$ cat src/rtl/xnor_cmp_arb.sv
// ============================================================================
// Module      : xnor_cmp_arb
// Description : Two-requester round-robin arbiter that runs an equality check
//               bit-serially, LSB first, through one external 1-bit XNOR cell.
// Revision    : 1.0 - initial release
// ============================================================================
`default_nettype none

module xnor_cmp_arb #(
  parameter int WIDTH = 8
) (
  input  logic             clk,
  input  logic             rst_n,
  input  logic             req0,
  input  logic [WIDTH-1:0] a0,
  input  logic [WIDTH-1:0] b0,
  input  logic             req1,
  input  logic [WIDTH-1:0] a1,
  input  logic [WIDTH-1:0] b1,
  output logic             gnt0,
  output logic             gnt1,
  output logic             xa,
  output logic             xb,
  input  logic             xs,
  output logic             busy,
  output logic             done,
  output logic             eq,
  output logic             owner
);

  localparam int             IW         = (WIDTH > 1) ? $clog2(WIDTH) : 1;
  localparam logic [IW-1:0] c_last_idx = IW'(WIDTH - 1);

  typedef enum logic [1:0] {
    IDLE  = 2'd0,
    SHIFT = 2'd1,
    DONE  = 2'd2
  } state_t;

  state_t           r_state;
  state_t           w_next;
  logic [WIDTH-1:0] r_sa;
  logic [WIDTH-1:0] r_sb;
  logic [IW-1:0]    r_idx;
  logic             r_acc;
  logic             r_eq;
  logic             r_owner;
  logic             r_pri;      // requester that wins a simultaneous request
  logic             w_any_req;
  logic             w_winner;
  logic             w_last_bit;

  always_ff @(posedge clk or negedge rst_n) begin
    if (!rst_n) begin
      r_state <= IDLE;
    end else begin
      r_state <= w_next;
    end
  end

  always_comb begin
    w_next     = r_state;
    w_any_req  = req0 | req1;
    w_winner   = (req0 & req1) ? r_pri : req1;
    w_last_bit = (r_idx == c_last_idx);
    gnt0       = 1'b0;
    gnt1       = 1'b0;
    xa         = 1'b0;
    xb         = 1'b0;
    busy       = 1'b0;
    done       = 1'b0;
    eq         = r_eq;
    owner      = r_owner;
    case (r_state)
      IDLE: begin
        if (w_any_req) begin
          w_next = SHIFT;
        end
      end
      SHIFT: begin
        busy = 1'b1;
        xa   = r_sa[0];
        xb   = r_sb[0];
        // Grant is visible only in the first shift cycle, when index is still 0
        gnt0 = (r_idx == '0) & ~r_owner;
        gnt1 = (r_idx == '0) &  r_owner;
        if (w_last_bit) begin
          w_next = DONE;
        end
      end
      DONE: begin
        busy   = 1'b1;
        done   = 1'b1;
        w_next = IDLE;
      end
      default: begin
        w_next = IDLE;
      end
    endcase
  end

  always_ff @(posedge clk or negedge rst_n) begin
    if (!rst_n) begin
      r_sa    <= '0;
      r_sb    <= '0;
      r_idx   <= '0;
      r_acc   <= 1'b1;
      r_eq    <= 1'b0;
      r_owner <= 1'b0;
      r_pri   <= 1'b0;
    end else begin
      case (r_state)
        IDLE: begin
          if (w_any_req) begin
            r_sa    <= w_winner ? a1 : a0;
            r_sb    <= w_winner ? b1 : b0;
            r_idx   <= '0;
            r_acc   <= 1'b1;
            r_owner <= w_winner;
            r_pri   <= ~w_winner;
          end
        end
        SHIFT: begin
          r_acc <= r_acc & xs;
          r_sa  <= r_sa >> 1;
          r_sb  <= r_sb >> 1;
          if (w_last_bit) begin
            r_idx <= '0;
            r_eq  <= r_acc & xs;
          end else begin
            r_idx <= r_idx + IW'(1);
          end
        end
        default: begin
        end
      endcase
    end
  end

endmodule

`default_nettype wire
$ cat config.mk
export PLATFORM = ihp-sg13g2
export DESIGN_NAME = xnor_cmp_arb
export DESIGN_NICKNAME = d
export VERILOG_FILES = /design/src/rtl/xnor_cmp_arb.sv
export SDC_FILE = /design/constraint.sdc
export NUM_CORES = 1
export LEC_CHECK = 0
export ABC_AREA = 1
export BUFFER_PORTS_ARGS = -buffer_cell sg13g2_buf_1
export CAP_MARGIN = 30
export CORE_MARGIN = 20
export CORE_UTILIZATION = 58
export CTS_BUF_LIST = sg13g2_buf_8
export DETAILED_ROUTE_END_ITERATION = 10
export GPL_ROUTABILITY_DRIVEN = 0
export PLACE_DENSITY = 0.89
export RECOVER_POWER = 50
export SYNTH_ARGS = -nofsm -noshare
export SYNTH_HDL_FRONTEND = slang
export SYNTH_SLANG_ARGS = --single-unit
$ cat constraint.sdc
create_clock -name clk -period 1.45 [get_ports clk]
set_clock_uncertainty 0.05 [all_clocks]
set_input_delay 0.2175 -clock clk [delete_from_list [all_inputs] [get_ports clk]]
set_output_delay 0.2175 -clock clk [all_outputs]
set_load 0.05 [all_outputs]
==> results.json, run 1 <==
{
  "status": "finished clean",
  "area_growth_pct": 16.6,
  "post_cts_resize_count": 0,
  "pin_count": 45,
  "syn_area_mm2": 0.00250,
  "grt_pass1_vias": 1259,
  "clk_latency_ns": 0.14,
  "cts_root_buf": "buf_8",
  "seq_area_frac_synth_pct": 49.0,
  "path_clk_slew_ns": 0.03,
  "max_slew_margin_pct": 90.9,
  "cp.arrival_ns": 1.02,
  "cts_tree": "done",
  "clkSinkCount": 25,
  "drc": 0,
  "final_layout_size_suffix_gt1_share_pct": 5.45,
  "period_needed_ns": 1.29,
  "io_buffers": 44,
  "synth_top_cell_by_area": "dfrbpq_1",
  "die_width_um": 106,
  "drv_fanout": 0,
  "path_class": "flop to output pin",
  "num_vias": 1248,
  "routed-wl-metal4_um": 144,
  "hp-class": "input pin to flop",
  "drt-initial-drc-count": 93,
  "cp-start-kind": "flop",
  "postLayoutCellArea_mm2": 0.00292,
  "dr.pass1.iters": 4,
  "finalWirelength_mm": 5.23,
  "fin_nets": 256,
  "start_util_pct": 63.3,
  "fin_tns_setup_ns": 0,
  "leakage_nw": 80.5,
  "total_power_w": 0.00274,
  "crit_path_end_kind": "output pin",
  "synth_seq_cells": 25,
  "cts.htree.levels": 2,
  "syn_nets": 198,
  "metal2_length_mm": 3.03,
  "post_drt_via_cell_ratio": 5.67,
  "slew_violations": 0,
  "power_density_mw_per_mm2": 938,
  "ys_types": 21,
  "grt_usage_pct": 6.97,
  "timing.final.crit_share_pct": 89.1,
  "worstMarginPinSlew_ns": 0.229,
  "yosys.area.top_type_share_pct": 49.0,
  "grt_max_degree": 9,
  "fmax_ghz": 0.774,
  "antenna_found_initial": 0,
  "synth_area_leaders": "dfrbpq_1 (49%), nand2_1 (8.7%), nand3b_1 (6.1%)",
  "ys_warn_count": 1,
  "synth_most_common_cell": "nand2_1",
  "required_ns": 1.18,
  "wl_metal3_mm": 2.06,
  "fin_hold_ws_ns": 0.211,
  "peakVddDrop_uv": 11200,
  "cts_hold_buf": 0,
  "hold_viol": 0,
  "syn_inst": 161,
  "drv_cap": 0,
  "antenna_cells": 0,
  "worstPathMaxFanout": 7,
  "die_h_um": 106,
  "cts_buffers": 5,
  "dpl.hpwl_mm": 4.23,
  "avgRoutedWirePerCell_um": 23.8,
  "std_cell_rows": 16,
  "synth_common_cells": "nand2_1 (30), dfrbpq_1 (25), nor2_1 (17), nand2b_1 (16), a22oi_1 (13)",
  "ys.flop_type": "dfrbpq_1",
  "coreArea_mm2": 0.00395,
  "nWellTaps": 0,
  "fp.dieArea_mm2": 0.0112,
  "setup_viol": 0,
  "rsz0062_at_grt": "false",
  "grt_overflow_total": 0,
  "placed_area_mm2": 0.00278,
  "avgSynthCellArea_um2": 15.5,
  "grt_pass1_wl_mm": 8.29,
  "clock_path_buffers": 2,
  "ant_nets": 0,
  "cts_setup_buffers": 0
}
worst max-delay path: stages, from the launching register on:
cell and delay, ns:
dfrbpq_1 0.19, inv_1 0.09, nand2_2 0.14, buf_1 0.18, nor2b_1 0.07, buf_1 0.22
through the flow:
step	std cells	setup WS, ns	utilization (%)
3_5_place_dp	212	0.311	70.5
5_1_grt	220	0.0864	73.9
3_3_place_gp	212	0.364	70.5
6_report	220	0.158	73.9
2_1_floorplan	161	0.0773	-
4_1_cts	220	0.144	73.9
cell type report:
type,count,area [um2]
fillers,184,1030
multi-input cells,117,1070
repair buffers,58,421
clock inverters,3,16.3
flip-flops and latches,25,1220
clock buffers,5,118
inverters,12,67.1
power by group:
| group | internal [W] | switching (W) | total (W) |
|---|---|---|---|
| clock network | 0.000261 | 0.000173 | 0.000434 |
| logic | 0.000288 | 0.000556 | 0.000844 |
| registers | 0.00135 | 0.000106 | 0.00146 |
cell usage in the layout (no fill, tap or decap), types with 2 or more instances in the layout:
master / n
a21oi_1: 3
nor2_1: 17
nand2b_1: 16
buf_1: 58
nor2b_1: 3
buf_8: 5
nand3b_1: 12
dfrbpq_1: 25
nand2_1: 30
nand2_2: 3
o21ai_1: 7
nor4_1: 2
nand3_1: 6
inv_1: 14
a22oi_1: 13
cell families (layout without fill, tap and decap cells):
group / count (synthesis) / count (layout) / synth area share, %
compound gates: 24 / 24 / 9.78
buf+inv: 19 / 78 / 8.27
flops: 25 / 25 / 49.0
simple gates: 93 / 93 / 33.0
flip-flops by register name, indices dropped and copies added (netlist names):
| register | cells |
|---|---|
| r_sa | 8 |
| r_sb | 8 |
| r_idx | 3 |
| r_state | 2 |
| eq | 1 |
| owner | 1 |
| r_acc | 1 |
| r_pri | 1 |
metal layers:
metal   vias to the layer above  global-route usage, %  share of wire, %
Metal1                      673                      -                 -
Metal2                      549                   20.2                58
Metal3                       26                   9.16                39
Metal4                        0                      0               2.8
Metal5                        -                      0                 0
path summary, 6_finish.rpt:
path	slack, ns	start	end	cells past startpoint
hold / removal	0.21	xs	eq	3
setup reg to reg	0.34	r_state[1]	r_sb[6]	6
min in group asynchronous	0.35	rst_n	eq	1
max in group asynchronous	0.71	rst_n	r_sb[1]	2
hold reg to reg	0.25	eq	eq	2
setup / recovery	0.16	r_state[1]	xb	5
Power figures use the tool's default switching activity.
==> inputs of run 2 (changes only) <==
Settings changed: CELL_PAD_IN_SITES_DETAIL_PLACEMENT set to 0, CELL_PAD_IN_SITES_GLOBAL_PLACEMENT set to 1, CORE_UTILIZATION 58 to 44, PLACE_DENSITY 0.89 to unset, PLACE_DENSITY_LB_ADDON set to 0.1.
==> results.json, run 2 (synthesis results as in run 1) <==
{
  "status": "finished clean",
  "layout_common_cells": "buf_1 (55), nand2_1 (30), dfrbpq_1 (25)",
  "post_drt_via_cell_ratio": 5.32,
  "std_cell_rows": 19,
  "hold_viol": 0,
  "multi_input_area_mm2": 0.00107,
  "die_width_um": 115,
  "worstMarginPinSlew_ns": 0.228,
  "setup_viol": 0,
  "ant_nets": 0,
  "cpLargestDelayFamily": "buffers and inverters",
  "fin_tns_setup_ns": 0,
  "fin_nets": 254,
  "peakVddDrop_uv": 6570,
  "cp.arrival_ns": 0.98,
  "coreArea_mm2": 0.00538,
  "rr_endpoint": "r_sa[4]",
  "critPathLaunch": "r_state[1]",
  "clk_latency_ns": 0.14,
  "pin_count": 45,
  "grt_pass1_wl_mm": 7.71,
  "required_ns": 1.18,
  "cts_tree": "done",
  "n_fill_cell": 321,
  "rrSetupSlack_ns": 0.37,
  "leakage_nw": 167,
  "antenna_cells": 0,
  "critical_path.cell_chain": "inv_1, nand2_2, buf_1, nor2b_1, buf_1",
  "timing.final.crit_share_pct": 86.1,
  "drv_fanout": 0,
  "r2r_start": "r_pri",
  "cts.htree.levels": 2,
  "grt_overflow_total": 0,
  "path_class": "flop to output pin",
  "hp-class": "input pin to flop",
  "rsz0062_at_grt": "false",
  "reg.largest.list": "r_sa x8, r_sb x8, r_idx x3",
  "final_common_cell": "buf_1",
  "avgRoutedWirePerCell_um": 21.6,
  "worstPathMaxFanout": 7,
  "nWellTaps": 0,
  "drt-initial-drc-count": 39,
  "cts_buffers": 5,
  "fmax_ghz": 0.801,
  "fp.dieArea_mm2": 0.0133,
  "grt_max_degree": 9,
  "final_layout_size_suffix_gt1_share_pct": 5.96,
  "crit_cells": 5,
  "drc": 0,
  "power_density_mw_per_mm2": 930,
  "cts_setup_buffers": 0,
  "clkSinkCount": 25,
  "dr.pass1.iters": 4,
  "drv_cap": 0,
  "finalWirelength_mm": 4.72,
  "cts_root_buf": "buf_8",
  "area_growth_pct": 16.1,
  "grt_usage_pct": 5.08,
  "cts_hold_buf": 0,
  "max_stage_delay_ns": 0.21,
  "period_needed_ns": 1.25,
  "io_buffers": 44,
  "cpMostUsedCell": "buf_1",
  "die_h_um": 115,
  "crit_path_end_kind": "output pin",
  "path_clk_slew_ns": 0.03,
  "start_util_pct": 46.5,
  "cp_num_buf_inv": 3,
  "slowest_stage": "buf_1",
  "fin_hold_ws_ns": 0.190,
  "grt_pass1_vias": 1238,
  "dpl.hpwl_mm": 3.92,
  "crit_path_end": "xb",
  "antenna_found_initial": 0,
  "seq_area_mm2": 0.00122,
  "post_cts_resize_count": 0,
  "max_slew_margin_pct": 90.9,
  "slew_violations": 0,
  "worstRegToRegCells": 8,
  "cp-start-kind": "flop",
  "num_vias": 1160,
  "clock_path_buffers": 2
}
[run 2: report_power, final]
| group | total [W] | internal (W) | switching (W) |
|---|---|---|---|
| clock | 0.000433 | 0.000261 | 0.000172 |
| sequential | 0.00145 | 0.00135 | 0.000100 |
| combinational | 0.000815 | 0.000287 | 0.000528 |
| total | 0.00270 | 0.00190 | 0.000800 |
[run 2: worst min path at each step]
stage / to / start / cells after the start / slack (ns)
after floorplan: r_sa[7] / r_sa[7] / 2 / 0.22
after global placement: r_acc / r_acc / 2 / 0.23
after detailed placement: r_sb[0] / r_sb[0] / 2 / 0.23
after CTS: r_acc / xs / 2 / 0.19
after global routing: r_acc / xs / 2 / 0.20
final: r_acc / xs / 2 / 0.19
[run 2: metal layers]
layer   routed length (um)  vias to the layer above  global-route usage [%]  share of wire [%]
Metal1                   -                      667                       -                  -
Metal2                2790                      489                    13.7                 59
Metal3                1910                        4                    7.40                 40
Metal4                  15                        0                       0               0.32
Metal5                   0                        -                       0                  0
[run 2: per-stage QoR]
stage	power [W]	area, um2	utilization [%]	setup WS, ns	std cells
after floorplan	0.00214	2500	-	0.0773	161
after global placement	0.00226	2770	51.5	0.301	210
after detailed placement	0.00229	2770	51.5	0.273	210
after CTS	0.00272	2900	54.0	0.178	218
after global routing	0.00286	2900	54.0	0.0876	218
final	0.00270	2900	54.0	0.202	218
[run 2: layout make-up]
class / count / area share [%]
Timing Repair Buffer: 56 / 14.1
Clock buffer: 5 / 4.06
Clock inverter: 3 / 0.563
Inverter: 12 / 2.31
Sequential cell: 25 / 42.2
Multi-Input combinational cell: 117 / 36.8
==> inputs of run 3 (changes only) <==
Settings changed: ABC_CLOCK_PERIOD_IN_PS set to 1450, GPL_TIMING_DRIVEN set to 0.
==> results.json, run 3 (synthesis results as in run 1) <==
{
  "status": "finished clean",
  "ant_nets": 0,
  "critical_path.cell_chain": "inv_1, nand2_2, buf_4, buf_2, nor4_1, buf_4",
  "worstMarginPinSlew_ns": 0.266,
  "routed-wl-metal4_um": 33,
  "coreArea_mm2": 0.00538,
  "grt_pass1_vias": 1269,
  "fin_nets": 261,
  "final_common_cell": "buf_1",
  "clkSinkCount": 25,
  "dpl.hpwl_mm": 4.45,
  "seq_area_mm2": 0.00122,
  "drv_cap": 0,
  "io_buffers": 44,
  "slowest_stage": "dfrbpq_1",
  "required_ns": 1.18,
  "cpLargestDelayFamily": "buffers and inverters",
  "instances_no_fill": 225,
  "grt_usage_pct": 5.60,
  "fp.dieArea_mm2": 0.0133,
  "cp_num_buf_inv": 4,
  "final_layout_size_suffix_gt1_share_pct": 10.2,
  "start_util_pct": 46.5,
  "setup_viol": 0,
  "cts.htree.levels": 2,
  "avgRoutedWirePerCell_um": 23.3,
  "path_clk_slew_ns": 0.03,
  "fin_hold_ws_ns": 0.199,
  "drc": 0,
  "clk_latency_ns": 0.14,
  "fin_tns_setup_ns": 0,
  "clock_path_buffers": 2,
  "path_class": "flop to output pin",
  "nWellTaps": 0,
  "reg.largest.list": "r_sa x8, r_sb x8, r_idx x3",
  "antenna_found_initial": 0,
  "slew_violations": 0,
  "period_needed_ns": 1.33,
  "num_vias": 1229,
  "grt_max_degree": 9,
  "fmax_ghz": 0.749,
  "die_h_um": 115,
  "hp-class": "input pin to flop",
  "cts_root_buf": "buf_8",
  "cts_setup_buffers": 0,
  "die_width_um": 115,
  "r2r_start": "r_state[0]",
  "placed_cells": 217,
  "max_stage_delay_ns": 0.18,
  "crit_path_end_kind": "output pin",
  "peakVddDrop_uv": 4700,
  "critPathLaunch": "r_state[1]",
  "hp-start": "xs",
  "hold_viol": 0,
  "pin_count": 45,
  "wl_metal3_mm": 2.14,
  "grt_pass1_wl_mm": 8.27,
  "timing.final.crit_share_pct": 92.1,
  "antenna_cells": 0,
  "cp-start-kind": "flop",
  "power_density_mw_per_mm2": 925,
  "grt_overflow_total": 0,
  "metal2_length_mm": 3.07,
  "n_fill_cell": 311,
  "cpMostUsedCell": "buf_4",
  "cp.arrival_ns": 1.07,
  "layout_common_cells": "buf_1 (53), nand2_1 (30), dfrbpq_1 (25)",
  "multi_input_area_mm2": 0.00107,
  "drt-initial-drc-count": 60,
  "worstPathMaxFanout": 8,
  "drv_fanout": 0,
  "leakage_nw": 163,
  "finalWirelength_mm": 5.25,
  "cts_tree": "done",
  "std_cell_rows": 19,
  "max_slew_margin_pct": 89.4,
  "dr.pass1.iters": 4,
  "rsz0062_at_grt": "false",
  "post_drt_via_cell_ratio": 5.46,
  "area_growth_pct": 22.1,
  "cts_buffers": 5
}
==> run 3: cell count changes in the layout (fill, tap and decap cells not counted), sizes merged <==
cell and change:
buf +7
==> run 3: cell type report <==
type | count | area share, %
Sequential cell | 25 | 40.1
Multi-Input combinational cell | 117 | 35.0
Timing Repair Buffer | 56 | 13.7
Buffer | 7 | 4.52
Clock buffer | 5 | 3.86
Inverter | 12 | 2.26
Clock inverter | 3 | 0.535
==> run 3: repair_timing <==
action / CTS / global route
hold buffers: 0 / 0
resized for setup: 0 / 4
setup endpoints to repair: 0 / 2
==> run 3: report_power, final <==
part           internal [W]  switching, W  total, W
Sequential          0.00135      0.000107   0.00146
Combinational      0.000377      0.000557  0.000934
Clock              0.000261      0.000169  0.000430
==> run 3: metal layers <==
layer   track usage, %  part of all wire (%)  vias to the layer above
Metal1               -                     -                      681
Metal2            15.2                    59                      538
Metal3            8.11                    41                       10
Metal4               0                  0.63                        0
Metal5               0                     0                        -
==> run 3: path summary, 6_finish.rpt <==
path / endpoint / slack [ns] / cells past startpoint
worst max-delay path: gnt0 / 0.12 / 6
worst max register to register: r_sb[7] / 0.27 / 8
worst min register to register: r_sa[7] / 0.24 / 2
min in group asynchronous: r_sb[3] / 0.39 / 2
worst min-delay path: r_acc / 0.20 / 2
max in group asynchronous: r_sa[6] / 0.63 / 3
==> run 3: through the flow <==
stage	total power [W]	worst slack (ns)	area, um2	util [%]
after detailed placement	0.00240	0.0877	2910	54.0
after global placement	0.00233	0.318	2820	52.4
after CTS	0.00283	0.00922	3040	56.5
after global routing	0.00298	0.0333	3050	56.7
after floorplan	0.00214	0.0773	2500	-
final	0.00282	0.115	3050	56.7
